$ cat src/rtl/hazard_scoreboard_unit.sv
// hazard_scoreboard_unit
// EX-stage forwarding selects for NUM_SRC operands, load-use / issue-use /
// pending-use / structural hazard detection, and a one-entry scoreboard for
// a single outstanding variable-latency (mul/div) operation.
// Optional build macro: HAZARD_WAW_CHECK_EN adds a destination (WAW) check
// against the pending long-op register.
module hazard_scoreboard_unit #(
    parameter int  REG_AW  = 5,
    parameter int  NUM_SRC = 2,
    parameter int  MAX_LAT = 32,
    localparam int LW      = $clog2(MAX_LAT + 1)
) (
    input  logic                      clk,
    input  logic                      rst,
    input  logic [NUM_SRC*REG_AW-1:0] src_D,
    input  logic [NUM_SRC-1:0]        src_valid_D,
    input  logic [REG_AW-1:0]         write_reg_D,
    input  logic                      reg_write_D,
    input  logic                      long_D,
    input  logic [NUM_SRC*REG_AW-1:0] src_E,
    input  logic [REG_AW-1:0]         write_reg_E,
    input  logic                      reg_write_E,
    input  logic                      mem_to_reg_E,
    input  logic                      long_issue_E,
    input  logic [LW-1:0]             long_lat_E,
    input  logic [REG_AW-1:0]         write_reg_M,
    input  logic                      reg_write_M,
    input  logic [REG_AW-1:0]         write_reg_W,
    input  logic                      reg_write_W,
    output logic [2*NUM_SRC-1:0]      forward_E,
    output logic                      stall_F,
    output logic                      stall_D,
    output logic                      flush_E,
    output logic                      long_wb,
    output logic                      long_busy
);

    typedef enum logic [1:0] {IDLE, BUSY, DONE} state_t;

    state_t            state_q, state_d;
    logic [REG_AW-1:0] pend_q, pend_d;
    logic [LW-1:0]     cnt_q, cnt_d;
    logic [LW-1:0]     lat_m1;
    logic              load_use, issue_use, pending_use, structural, waw_hazard;

    // True when any actually-read ID operand names non-zero register r
    function automatic logic id_match(input logic [REG_AW-1:0] r);
        logic hit;
        hit = 1'b0;
        for (int unsigned i = 0; i < NUM_SRC; i++) begin
            if (src_valid_D[i] && (r != '0) && (src_D[i*REG_AW +: REG_AW] == r))
                hit = 1'b1;
        end
        return hit;
    endfunction

    // Per-operand forwarding select, MEM has priority over WB, r0 never forwarded
    always_comb begin
        logic [REG_AW-1:0] s;
        forward_E = '0;
        for (int unsigned i = 0; i < NUM_SRC; i++) begin
            s = src_E[i*REG_AW +: REG_AW];
            if (reg_write_M && (write_reg_M != '0) && (write_reg_M == s))
                forward_E[2*i +: 2] = 2'b10;
            else if (reg_write_W && (write_reg_W != '0) && (write_reg_W == s))
                forward_E[2*i +: 2] = 2'b01;
        end
    end

    // Scoreboard state register
    always_ff @(posedge clk) begin
        if (rst) begin
            state_q <= IDLE;
            pend_q  <= '0;
            cnt_q   <= '0;
        end else begin
            state_q <= state_d;
            pend_q  <= pend_d;
            cnt_q   <= cnt_d;
        end
    end

    // Scoreboard next state; a latency of 0 is treated as 1
    always_comb begin
        lat_m1  = (long_lat_E == '0) ? '0 : long_lat_E - 1'b1;
        state_d = state_q;
        pend_d  = pend_q;
        cnt_d   = cnt_q;
        unique case (state_q)
            IDLE: begin
                if (long_issue_E) begin
                    pend_d  = write_reg_E;
                    cnt_d   = lat_m1;
                    state_d = (lat_m1 == '0) ? DONE : BUSY;
                end
            end
            BUSY: begin
                cnt_d = cnt_q - 1'b1;
                if (cnt_q == LW'(1))
                    state_d = DONE;
            end
            DONE: begin
                state_d = IDLE;
                pend_d  = '0;
            end
            default: state_d = IDLE;
        endcase
    end

`ifdef HAZARD_WAW_CHECK_EN
    // Younger short op must not write the register the long op will overwrite
    always_comb begin
        waw_hazard = reg_write_D && (write_reg_D != '0) && (state_q != IDLE) &&
                     (write_reg_D == pend_q);
    end
`else
    logic unused_waw;
    // No destination check in this build
    always_comb begin
        waw_hazard = 1'b0;
        unused_waw = ^{write_reg_D, reg_write_D};
    end
`endif

    // Hazard detection and scoreboard status outputs
    always_comb begin
        long_busy   = (state_q != IDLE);
        long_wb     = (state_q == DONE);
        load_use    = reg_write_E && mem_to_reg_E && id_match(write_reg_E);
        issue_use   = long_issue_E && reg_write_E && id_match(write_reg_E);
        pending_use = (state_q != IDLE) && id_match(pend_q);
        structural  = long_D && (state_q != IDLE);
        stall_F     = load_use || issue_use || pending_use || structural || waw_hazard;
        stall_D     = stall_F;
        flush_E     = stall_F;
    end

endmodule

$ cat config.mk
export PLATFORM = ihp-sg13g2
export DESIGN_NAME = hazard_scoreboard_unit
export DESIGN_NICKNAME = d
export VERILOG_FILES = /design/src/rtl/hazard_scoreboard_unit.sv
export SDC_FILE = /design/constraint.sdc
export NUM_CORES = 1
export LEC_CHECK = 0
export ABC_AREA = 1
export BUFFER_PORTS_ARGS = -buffer_cell sg13g2_buf_4
export CAP_MARGIN = 40
export CORE_UTILIZATION = 46
export CTS_CLUSTER_SIZE = 4
export DETAILED_ROUTE_END_ITERATION = 12
export HOLD_SLACK_MARGIN = 0.06
export PLACE_DENSITY = 0.88
export SLEW_MARGIN = 5
export SYNTH_ARGS = -nofsm -noshare
export SYNTH_HDL_FRONTEND = slang
export SYNTH_SLANG_ARGS = --single-unit
$ cat constraint.sdc
create_clock -name clk -period 0.8 [get_ports clk]
set_clock_uncertainty 0.05 [all_clocks]
set_input_delay 0 -clock clk [delete_from_list [all_inputs] [get_ports clk]]
set_output_delay 0 -clock clk [all_outputs]
set_load 0.1 [all_outputs]
==> results of run 1 <==
[timing repair]
action	4_1_cts	5_1_grt
hold buffers	6	0
gates resized for setup	16	24
pin swaps	18	16
setup buffers	8	2
hold endpoints to repair	9	0
endpoints found under the setup margin	16	19
[stage by stage]
step,std cells,instance area (um2)
floorplan,218,2662
global route,329,4148
finish,329,4148
CTS,329,4024
global placement,312,3747
detailed placement,312,3747
[cell type report]
cell class	count	area, um2	area share [%]
clock buffer	3	43.55	1.050
clock inverter	1	5.443	0.1312
inverter	24	157.9	3.806
multi-input combinational	165	1811	43.66
sequential	13	649.6	15.66
tie	13	94.35	2.275
timing repair buffer	110	1386	33.42
[flip-flops by register name (all words and copies together) (netlist names)]
| signal | flops |
|---|---|
| cnt_q | 6 |
| pend_q | 5 |
| state_q | 2 |
[path summary, 6_finish.rpt]
path,slack [ns],endpoint,start,depth (start not counted)
hold / removal,0.06,cnt_q[5],long_lat_E[5],5
setup / recovery,-0.34,flush_E,pend_q[1],9
hold reg to reg,0.32,cnt_q[5],cnt_q[5],2
setup reg to reg,-0.17,cnt_q[5],cnt_q[0],7
[layout by cell type (no fill, tap or decap), drive strengths merged, types with 12 or more instances in the layout]
master,count
nand2,34
dfrbpq,13
xnor2,21
tiehi,13
buf,107
o21ai,12
nor2,24
nand3,13
xor2,14
inv,25
[worst max-delay path, cell delays in order (launching register included)]
cell and delay (ns):
sg13g2_dfrbpq_2 0.21, sg13g2_xor2_1 0.11, sg13g2_nor3_1 0.12, sg13g2_nand2_1 0.09
sg13g2_nand2_1 0.06, sg13g2_nand2_2 0.05, sg13g2_nand2_2 0.04, sg13g2_nand2_2 0.05
sg13g2_nand2_2 0.07, sg13g2_buf_8 0.12
[logic make-up (layout without fill, tap and decap cells)]
family / Yosys count / in the layout / synth area share (%)
xor gates and xnor gates: 35 / 35 / 20.57
DFF: 13 / 13 / 25.79
and+or+nand+nor: 103 / 103 / 35.93
AOI/OAI and AO/OA: 27 / 27 / 10.94
buffers and inverters: 27 / 138 / 6.466
other: 1 / 13 / 0.2939
[per-layer routing]
layer | vias to the layer above | GRT usage [%] | share of wire [%]
Metal5 | - | 0 | 0
Metal4 | 0 | 0 | 7.9
Metal3 | 90 | 9.557 | 34
Metal2 | 799 | 24.88 | 58
Metal1 | 915 | - | -
[power breakdown]
group | internal [mW] | total, mW | switching [mW]
Combinational | 0.467 | 0.952 | 0.485
Sequential | 0.963 | 0.998 | 0.0344
Clock | 0.142 | 0.284 | 0.142
Total | 1.57 | 2.23 | 0.661
==> reports/qor.tcl, run 1 <==
set qor(dpl.hpwl_mm) 5.597
set qor(detail_route.vias_per_cell) 5.483
set qor(synth_top_cell_area_share_pct) 25.79
set qor(port_buffers) 59
set qor(totalWireLength_mm) 7.323
set qor(gp_routability_congestion) 0.5217
set qor(cts_tree) {built}
set qor(hold_viol_final) 0
set qor(violations) {negative setup slack}
set qor(max_fanout_violation_count) 0
set qor(whs_ns) 0.05666
set qor(avgSynthCellArea_um2) 11.99
set qor(floorplan.initialDensity_pct) 47.13
set qor(h-tree-depth) 1
set qor(synth-seq-area-share_pct) 25.79
set qor(synth.cell_area_um2) 2469
set qor(synth.top_cells.by_count) {sg13g2_nand2_1, sg13g2_inv_1, sg13g2_xnor2_1}
set qor(path_clk_slew_ns) 0.05
set qor(area_of_the_die_um2) 11720
set qor(powerDensity_nw_per_um2) 538.7
set qor(rsz_0062_raised_after_global_routing) {true}
set qor(critical_path_required_ns) 0.75
set qor(first_pass_iters) 5
set qor(layout.filler_cells) 214
set qor(synthDistinctLibCells) 26
set qor(overflow_after_grt) 0
set qor(grt_start_max_net_pins) 8
set qor(critical_path_class) {flop to primary output}
set qor(numClockSinks) 13
set qor(ant_nets) 0
set qor(worst-slew-pin-transition_ns) 0.1750
set qor(setup-violations-final) 16
set qor(metal2_routed_wirelength_after_detailed_routing_mm) 4.249
set qor(grt_pass1_vias) 1690
set qor(layout.core_utilization_pct) 79.16
set qor(number_of_buffers_created_by_cts) 3
set qor(worst_setup_path_end_kind) {primary output}
set qor(slew_viol_final) 0
set qor(path_max_fanout) 4
set qor(synthMostInstantiatedCell) {sg13g2_nand2_1}
set qor(slew_headroom_pct) 93.02
set qor(power.static_leakage_nw) 108.2
set qor(vdd_drop_max_uv) 6743
set qor(critPathLaunchType) {flop}
set qor(io_pins) 66
set qor(chipHeight_um) 108.3
set qor(run_status) {finished with violations}
set qor(ys_dominant_reg_cell) {sg13g2_dfrbpq_1}
set qor(chipWidth_um) 108.3
set qor(critPathArrivalTime_ns) 1.09
set qor(global_route.usage.total_pct) 8.065
set qor(detailedPlace.worstSlack_ns) -0.1230
set qor(post_synth_main_area_contributors) {sg13g2_dfrbpq_1, sg13g2_xnor2_1, sg13g2_nand2_1}
set qor(max_freq_mhz) 876.0
set qor(cts_max_path_buffers) 2
set qor(well_tap_count) 0
set qor(detail_route.drc_violations) 0
set qor(diodes) 0
set qor(post-route-worst-setup-slack_ns) -0.3415
set qor(postSynthRegisterBits) 13
set qor(syn_to_final_growth_pct) 67.96
set qor(ctsRootBufferMaster) {sg13g2_buf_4}
set qor(grt_antenna_before_repair) 0
set qor(period_needed_ns) 1.142
set qor(detailroute.wirelength.metal4_um) 575
set qor(metal3_wirelength_mm) 2.498
set qor(synth-warning-count) 1
set qor(post_synthesis_cell_count) 206
set qor(timing.final.crit_share_pct) 142.7
set qor(placeableCoreArea_um2) 5240
set qor(timing.setup.tns_ns) -2.369
set qor(grt_first_pass_wirelength_mm) 10.79
set qor(dr_total_vias) 1804
set qor(fin_total_pwr_mw) 2.234
set qor(hold_path_class) {input port to flop}
set qor(design.final.nets) 387
set qor(max-cap-violations) 0
set qor(drt-initial-drc-count) 114
set qor(synthDominantAreaCellType) {sg13g2_dfrbpq_1}
set qor(final_layout_size_suffix_gt1_share_pct) 39.21
set qor(cell_row_count) 19
set qor(wl_per_cell_um) 22.26
set qor(worst_skew_pair_latency_ns) 0.18
No activity file was read; power rests on OpenSTA's default activity.
==> inputs of run 2 (changes only) <==
--- a/config.mk
+++ b/config.mk
@@ -8,11 +8,13 @@
 export ABC_AREA = 1
 export BUFFER_PORTS_ARGS = -buffer_cell sg13g2_buf_4
 export CAP_MARGIN = 40
-export CORE_UTILIZATION = 46
+export CORE_ASPECT_RATIO = 1.4
+export CORE_UTILIZATION = 40
 export CTS_CLUSTER_SIZE = 4
 export DETAILED_ROUTE_END_ITERATION = 12
+export GPL_TIMING_DRIVEN = 0
 export HOLD_SLACK_MARGIN = 0.06
-export PLACE_DENSITY = 0.88
+export PLACE_DENSITY = 0.79
 export SLEW_MARGIN = 5
 export SYNTH_ARGS = -nofsm -noshare
 export SYNTH_HDL_FRONTEND = slang
==> run 2 against run 1 <==
  * Non-clock buffer count fell by 15
  * The run still ends with negative setup slack unresolved
  * First-iteration DRC count fell by 39%
  * Via count fell by 7.2%
  * Critical endpoint is now stall_D
  * Largest cell class unchanged
  * Register-to-register slack improved by 0.04 ns
==> reports/qor.tcl, run 2 (synthesized netlist as in run 1, its figures left out) <==
set qor(cts_tree) {built} ;# unchanged
set qor(run_status) {finished with violations} ;# unchanged
set qor(detail_route.vias_per_cell) 5.334 ;# was 5.483
set qor(powerDensity_nw_per_um2) 537.5 ;# was 538.7 nW/um2
set qor(max_stage_delay_ns) 0.21 ;# about the same
set qor(floorplan.initialDensity_pct) 41.39 ;# was 47.13%
set qor(path_max_fanout) 4 ;# unchanged
set qor(power_report.internal_total_mw) 1.580 ;# was 1.573 mW
set qor(syn_to_final_growth_pct) 67.08 ;# was 67.96%
set qor(h-tree-depth) 1 ;# unchanged
set qor(dr_total_vias) 1675 ;# was 1,804
set qor(port_buffers) 58 ;# was 59
set qor(design.final.nets) 372 ;# was 387
set qor(diodes) 0 ;# unchanged
set qor(grt_pass1_vias) 1620 ;# was 1,690
set qor(worst_skew_pair_latency_ns) 0.17 ;# was 0.18 ns
set qor(critPathLaunchType) {flop} ;# unchanged
set qor(layout.filler_cells) 289 ;# was 214
set qor(setup-violations-final) 16 ;# unchanged
set qor(slew_headroom_pct) 89.68 ;# was 93.02%
set qor(first_pass_iters) 4 ;# was 5
set qor(totalWireLength_mm) 6.683 ;# was 7.323 mm
set qor(well_tap_count) 0 ;# unchanged
set qor(number_of_buffers_created_by_cts) 3 ;# unchanged
set qor(vdd_drop_max_uv) 4514 ;# was 6743 uV
set qor(chipHeight_um) 128.0 ;# was 108.3 um
set qor(gp_routability_congestion) 0.5159 ;# was 0.5217
set qor(wl_per_cell_um) 21.28 ;# was 22.26 um
set qor(share_comb_of_total_power_pct) 41.8 ;# was 42.6%
set qor(layout_common_cells) {sg13g2_buf_4, sg13g2_nand2_1, sg13g2_xnor2_1, sg13g2_buf_1, sg13g2_inv_1} ;# was sg13g2_buf_4, sg13g2_buf_1, sg13g2_xnor2_1, sg13g2_nand2_1, sg13g2_inv_1
set qor(most_frequent_standard_cell_in_the_layout_excluding_fill_and_tap_cells) {sg13g2_buf_4} ;# unchanged
set qor(io_pins) 66 ;# unchanged
set qor(sequentialPowerShare_pct) 45.7 ;# was 44.7%
set qor(power.static_leakage_nw) 154.7 ;# was 108.2 nW
set qor(max-cap-violations) 0 ;# unchanged
set qor(grt_start_max_net_pins) 9 ;# was 8
set qor(global_route.usage.total_pct) 6.924 ;# was 8.065%
set qor(overflow_after_grt) 0 ;# unchanged
set qor(max_freq_mhz) 847.0 ;# was 876.0 MHz
set qor(largest_register_by_flop_count) {cnt_q} ;# unchanged
set qor(power_frac_clock_pct) 12.5 ;# was 12.7%
set qor(critical_path_required_ns) 0.75 ;# about the same
set qor(hold_path_class) {input port to flop} ;# unchanged
set qor(path_clk_slew_ns) 0.05 ;# about the same
set qor(timing.final.crit_share_pct) 147.6 ;# was 142.7%
set qor(cts_max_path_buffers) 2 ;# unchanged
set qor(ctsRootBufferMaster) {sg13g2_buf_4} ;# unchanged
set qor(final_area_um2) 4126 ;# was 4148 um2
set qor(dpl.hpwl_mm) 5.183 ;# was 5.597 mm
set qor(critical_path.cell_chain) {buf_1 > nor3_1 > nand3_1 > nand2_1 > nand2_2 > nand2_2 > nand2_2 > buf_8 > buf_16} ;# was xor2_1 > nor3_1 > nand2_1 > nand2_1 > nand2_2 > nand2_2 > nand2_2 > nand2_2 > buf_8
set qor(period_needed_ns) 1.181 ;# was 1.142 ns
set qor(drt-initial-drc-count) 69 ;# was 114
set qor(grt_antenna_before_repair) 0 ;# unchanged
set qor(critPathArrivalTime_ns) 1.13 ;# was 1.09 ns
set qor(placeableCoreArea_um2) 5966 ;# was 5240 um2
set qor(post-route-worst-setup-slack_ns) -0.3807 ;# was -0.3415 ns
set qor(worst_setup_path_end_kind) {primary output} ;# unchanged
set qor(detail_route.drc_violations) 0 ;# unchanged
set qor(worst-slew-pin-transition_ns) 0.2588 ;# was 0.1750 ns
set qor(final_layout_size_suffix_gt1_share_pct) 39.17 ;# was 39.21%
set qor(power_switching_mw) 0.6374 ;# was 0.6614 mW
set qor(cell_row_count) 24 ;# was 19
set qor(crit_slowest_cell) {sg13g2_dfrbpq_2} ;# unchanged
set qor(critical_path_class) {flop to primary output} ;# unchanged
set qor(largest_register_ff_count) 6 ;# unchanged
set qor(postPlaceCellArea_um2) 3511 ;# was 3747 um2
set qor(fin_total_pwr_mw) 2.218 ;# was 2.234 mW
set qor(max_fanout_violation_count) 0 ;# unchanged
set qor(chipWidth_um) 101.4 ;# was 108.3 um
set qor(layout_top_registers) {cnt_q: 6 flops, pend_q: 5 flops, state_q: 2 flops} ;# unchanged
set qor(numClockSinks) 13 ;# unchanged
set qor(rsz_0062_raised_after_global_routing) {true} ;# unchanged
set qor(violations) {negative setup slack} ;# unchanged
set qor(slew_viol_final) 0 ;# unchanged
set qor(hold_viol_final) 0 ;# unchanged
set qor(path_common_cell) {sg13g2_nand2_2} ;# unchanged
set qor(area_of_the_die_um2) 12980 ;# was 11,720 um2
set qor(sw_frac_of_total_pct) 28.74 ;# was 29.60%
set qor(ant_nets) 0 ;# unchanged
set qor(grt_first_pass_wirelength_mm) 10.09 ;# was 10.79 mm
run 2: changes by cell type in the layout (fill, tap and decap cells not counted), sizes merged:
cell,delta
dlygate4sd3,+4
buf,-19
run 2: power by group through the flow:
stage	sequential, mW	combinational (mW)	clock, mW
floorplan	1.01	0.454	0
global placement	1.02	0.714	0
detailed placement	1.02	0.728	0
CTS	1.01	0.867	0.286
global route	1.02	0.998	0.309
finish	1.01	0.926	0.277
run 2: area by class of cell:
| type | count | area (um2) | area share [%] |
|---|---|---|---|
| timing repair buffer | 92 | 1306 | 31.66 |
| inverter | 24 | 174.2 | 4.222 |
| buffer | 3 | 54.43 | 1.319 |
| clock inverter | 1 | 5.443 | 0.1319 |
| clock buffer | 3 | 43.55 | 1.055 |
| multi-input combinational | 165 | 1793 | 43.45 |
| tie | 13 | 94.35 | 2.287 |
| sequential | 13 | 655.0 | 15.88 |
run 2: critical path, delay by kind of cell, from the launching register on:
| kind | cells | cell delay, ns |
|---|---|---|
| flip-flops | 1 | 0.21 |
| AND/OR/NAND/NOR | 6 | 0.49 |
| buffers and inverters | 3 | 0.26 |
run 2: path summary, 6_finish.rpt:
check,depth (start not counted),endpoint,startpoint,slack (ns)
max reg2reg,7,cnt_q[5],cnt_q[1],-0.13
max,9,stall_D,pend_q[4],-0.38
min reg2reg,2,cnt_q[5],cnt_q[5],0.31
min,4,cnt_q[3],long_lat_E[3],0.08
run 2: per-stage QoR:
step / setup slack [ns] / setup TNS [ns] / util, % / std cells / hold slack [ns]
finish: -0.3807 / -2.206 / 69.16 / 314 / 0.07567
global placement: -0.2096 / -1.523 / 58.73 / 276 / 0.1656
CTS: -0.3408 / -1.673 / 66.88 / 307 / 0.06689
floorplan: -0.5974 / -2.264 / - / 218 / 0.07428
global route: -0.4391 / -3.222 / 69.16 / 314 / 0.09758
detailed placement: -0.2206 / -1.813 / 58.85 / 277 / 0.09977
run 2: metal layers:
| metal | vias to the layer above | routed length (um) | part of all wire [%] | track usage, % |
|---|---|---|---|---|
| Metal1 | 896 | - | - | - |
| Metal2 | 708 | 3995 | 60 | 20.92 |
| Metal3 | 71 | 2276 | 34 | 8.564 |
| Metal4 | 0 | 411 | 6.1 | 0.3135 |
| Metal5 | - | 0 | 0 | 0 |
run 2: repair_timing:
| item | CTS | global route |
|---|---|---|
| setup buffers | 16 | 7 |
| pin swaps | 15 | 14 |
| hold buffers | 10 | 0 |
| endpoints found under the setup margin | 17 | 18 |
| endpoints found under the hold margin | 8 | 0 |
| gates resized for setup | 20 | 16 |
| cloned | 0 | 0 |
==> inputs of run 3 (changes only) <==
--- a/config.mk
+++ b/config.mk
@@ -10,11 +10,12 @@
 export CAP_MARGIN = 40
 export CORE_ASPECT_RATIO = 1.4
 export CORE_UTILIZATION = 40
-export CTS_CLUSTER_SIZE = 4
+export CTS_CLUSTER_SIZE = 7
 export DETAILED_ROUTE_END_ITERATION = 12
 export GPL_TIMING_DRIVEN = 0
 export HOLD_SLACK_MARGIN = 0.06
 export PLACE_DENSITY = 0.79
+export RECOVER_POWER = 50
 export SLEW_MARGIN = 5
 export SYNTH_ARGS = -nofsm -noshare
 export SYNTH_HDL_FRONTEND = slang
==> run 3 against run 2 <==
  * Largest cell class unchanged
  * Critical path depth did not move
  * Setup slack unchanged
  * The run still ends with negative setup slack unresolved
  * Die area stayed put
  * Critical path type unchanged
  * Clock-buffer cell count unchanged
  * Register-to-register slack barely moved
  * Largest power group unchanged
  * Core utilization fell by 0.21 points
  * Routed wire length barely moved
==> reports/qor.tcl, run 3 (synthesized netlist as in run 1, its figures left out) <==
set qor(setup-violations-final) 16 ;# unchanged
set qor(drt-initial-drc-count) 72 ;# was 69
set qor(area_of_the_die_um2) 12980 ;# unchanged
set qor(detailedPlace.worstSlack_ns) -0.2206 ;# unchanged
set qor(path_max_fanout) 4 ;# unchanged
set qor(post-route-worst-setup-slack_ns) -0.3807 ;# unchanged
set qor(critPathArrivalTime_ns) 1.13 ;# about the same
set qor(floorplan.initialDensity_pct) 41.39 ;# unchanged
set qor(numClockSinks) 13 ;# unchanged
set qor(fin_total_pwr_mw) 2.216 ;# was 2.218 mW
set qor(syn_to_final_growth_pct) 66.57 ;# was 67.08%
set qor(powerDensity_nw_per_um2) 538.7 ;# was 537.5 nW/um2
set qor(cts_max_path_buffers) 2 ;# unchanged
set qor(largest_register_by_flop_count) {cnt_q} ;# unchanged
set qor(critical_path_required_ns) 0.75 ;# about the same
set qor(h-tree-depth) 1 ;# unchanged
set qor(port_buffers) 58 ;# unchanged
set qor(diodes) 0 ;# unchanged
set qor(placeableCoreArea_um2) 5966 ;# unchanged
set qor(violations) {negative setup slack} ;# unchanged
set qor(critical_path_class) {flop to primary output} ;# unchanged
set qor(most_frequent_standard_cell_in_the_layout_excluding_fill_and_tap_cells) {sg13g2_buf_4} ;# unchanged
set qor(grt_pass1_vias) 1620 ;# unchanged
set qor(metal2_routed_wirelength_after_detailed_routing_mm) 3.996 ;# was 3.995 mm
set qor(hold_path_class) {input port to flop} ;# unchanged
set qor(vdd_drop_max_uv) 4514 ;# unchanged
set qor(grt_first_pass_wirelength_mm) 10.09 ;# unchanged
set qor(final_layout_size_suffix_gt1_share_pct) 38.85 ;# was 39.17%
set qor(max_freq_mhz) 847.0 ;# unchanged
set qor(first_pass_iters) 4 ;# unchanged
set qor(hold_viol_final) 0 ;# unchanged
set qor(chipHeight_um) 128.0 ;# unchanged
set qor(largest_register_ff_count) 6 ;# unchanged
set qor(metal3_wirelength_mm) 2.277 ;# was 2.276 mm
set qor(grt_start_max_net_pins) 9 ;# unchanged
set qor(timing.final.crit_share_pct) 147.6 ;# unchanged
set qor(layout_common_cells) {sg13g2_buf_4, sg13g2_nand2_1, sg13g2_xnor2_1, sg13g2_buf_1, sg13g2_inv_1} ;# unchanged
set qor(ant_nets) 0 ;# unchanged
set qor(worst_skew_pair_latency_ns) 0.17 ;# about the same
set qor(run_status) {finished with violations} ;# unchanged
set qor(detail_route.vias_per_cell) 5.334 ;# unchanged
set qor(design.final.nets) 372 ;# unchanged
set qor(dpl.hpwl_mm) 5.183 ;# unchanged
set qor(wl_per_cell_um) 21.29 ;# was 21.28 um
set qor(io_pins) 66 ;# unchanged
set qor(rsz_0062_raised_after_global_routing) {true} ;# unchanged
set qor(worst_setup_path_end_kind) {primary output} ;# unchanged
set qor(gp_routability_congestion) 0.5159 ;# unchanged
set qor(detail_route.drc_violations) 0 ;# unchanged
set qor(global_route.usage.total_pct) 6.924 ;# unchanged
set qor(cell_row_count) 24 ;# unchanged
set qor(max-cap-violations) 0 ;# unchanged
set qor(path_clk_slew_ns) 0.05 ;# about the same
set qor(ctsRootBufferMaster) {sg13g2_buf_4} ;# unchanged
set qor(period_needed_ns) 1.181 ;# unchanged
set qor(totalWireLength_mm) 6.685 ;# was 6.683 mm
set qor(layout_top_registers) {cnt_q: 6 flops, pend_q: 5 flops, state_q: 2 flops} ;# unchanged
set qor(slew_headroom_pct) 89.68 ;# unchanged
set qor(dr_total_vias) 1675 ;# unchanged
set qor(worst-slew-pin-transition_ns) 0.2588 ;# unchanged
set qor(detailroute.wirelength.metal4_um) 411 ;# unchanged
set qor(max_fanout_violation_count) 0 ;# unchanged
set qor(number_of_buffers_created_by_cts) 3 ;# unchanged
set qor(power.static_leakage_nw) 155.0 ;# was 154.7 nW
set qor(grt_antenna_before_repair) 0 ;# unchanged
set qor(cts_tree) {built} ;# unchanged
set qor(chipWidth_um) 101.4 ;# unchanged
set qor(well_tap_count) 0 ;# unchanged
set qor(overflow_after_grt) 0 ;# unchanged
set qor(slew_viol_final) 0 ;# unchanged
set qor(critPathLaunchType) {flop} ;# unchanged
-- run 3: cell count changes in the layout (fill, tap and decap cells not counted) --
cell	before	now
sg13g2_buf_2	3	4
sg13g2_buf_1	20	21
sg13g2_buf_4	56	54
-- run 3: path summary, 6_finish.rpt --
check	from	endpoint	slack [ns]	cells past startpoint
worst max register to register	cnt_q[1]	cnt_q[5]	-0.13	7
worst min-delay path	long_lat_E[3]	cnt_q[3]	0.08	4
worst min register to register	cnt_q[5]	cnt_q[5]	0.31	2
worst max-delay path	pend_q[4]	stall_D	-0.38	9
-- run 3: power breakdown --
part	total (mW)	internal, mW	switching [mW]
logic	0.924	0.467	0.457
clock network	0.277	0.142	0.135
registers	1.01	0.969	0.0454
total	2.22	1.58	0.637
-- run 3: timing repair --
item,4_1_cts,5_1_grt
setup buffers,16,7
setup endpoints to repair,17,18
hold buffers,10,0
gates cloned,0,0
hold endpoints to repair,8,0
resized for setup,20,16
pin swaps,15,14
-- run 3: metal layers --
metal	vias up	track usage, %	share of wire [%]
Metal4	0	0.3135	6.1
Metal3	71	8.564	34
Metal1	896	-	-
Metal5	-	0	0
Metal2	708	20.92	60
-- run 3: worst max-delay path, stage by stage (launching register included) --
cell,delay [ns]
sg13g2_dfrbpq_2,0.21
sg13g2_buf_1,0.07
sg13g2_nor3_1,0.15
sg13g2_nand3_1,0.09
sg13g2_nand2_1,0.06
sg13g2_nand2_2,0.05
sg13g2_nand2_2,0.04
sg13g2_nand2_2,0.10
sg13g2_buf_8,0.11
sg13g2_buf_16,0.08
-- run 3: final cells by class --
| cell class | count | area, um2 |
|---|---|---|
| fillers | 291 | 1853 |
| multi-input cells | 165 | 1793 |
| repair buffers | 92 | 1294 |
| flip-flops and latches | 13 | 655.0 |
| inverters | 24 | 174.2 |
| tie cells | 13 | 94.35 |
| plain buffers | 3 | 54.43 |
| clock buffers | 3 | 43.55 |
| clock inverters | 1 | 5.443 |
-- run 3: through the flow --
step / setup TNS, ns / hold slack [ns] / instance area, um2 / utilization, % / std cells
finish: -2.206 / 0.07567 / 4113 / 68.95 / 314
global route: -3.241 / 0.09758 / 4113 / 68.95 / 314
CTS: -1.673 / 0.06689 / 3990 / 66.88 / 307
detailed placement: -1.813 / 0.09977 / 3511 / 58.85 / 277
global placement: -1.523 / 0.1656 / 3504 / 58.73 / 276
floorplan: -2.264 / 0.07428 / 2662 / - / 218
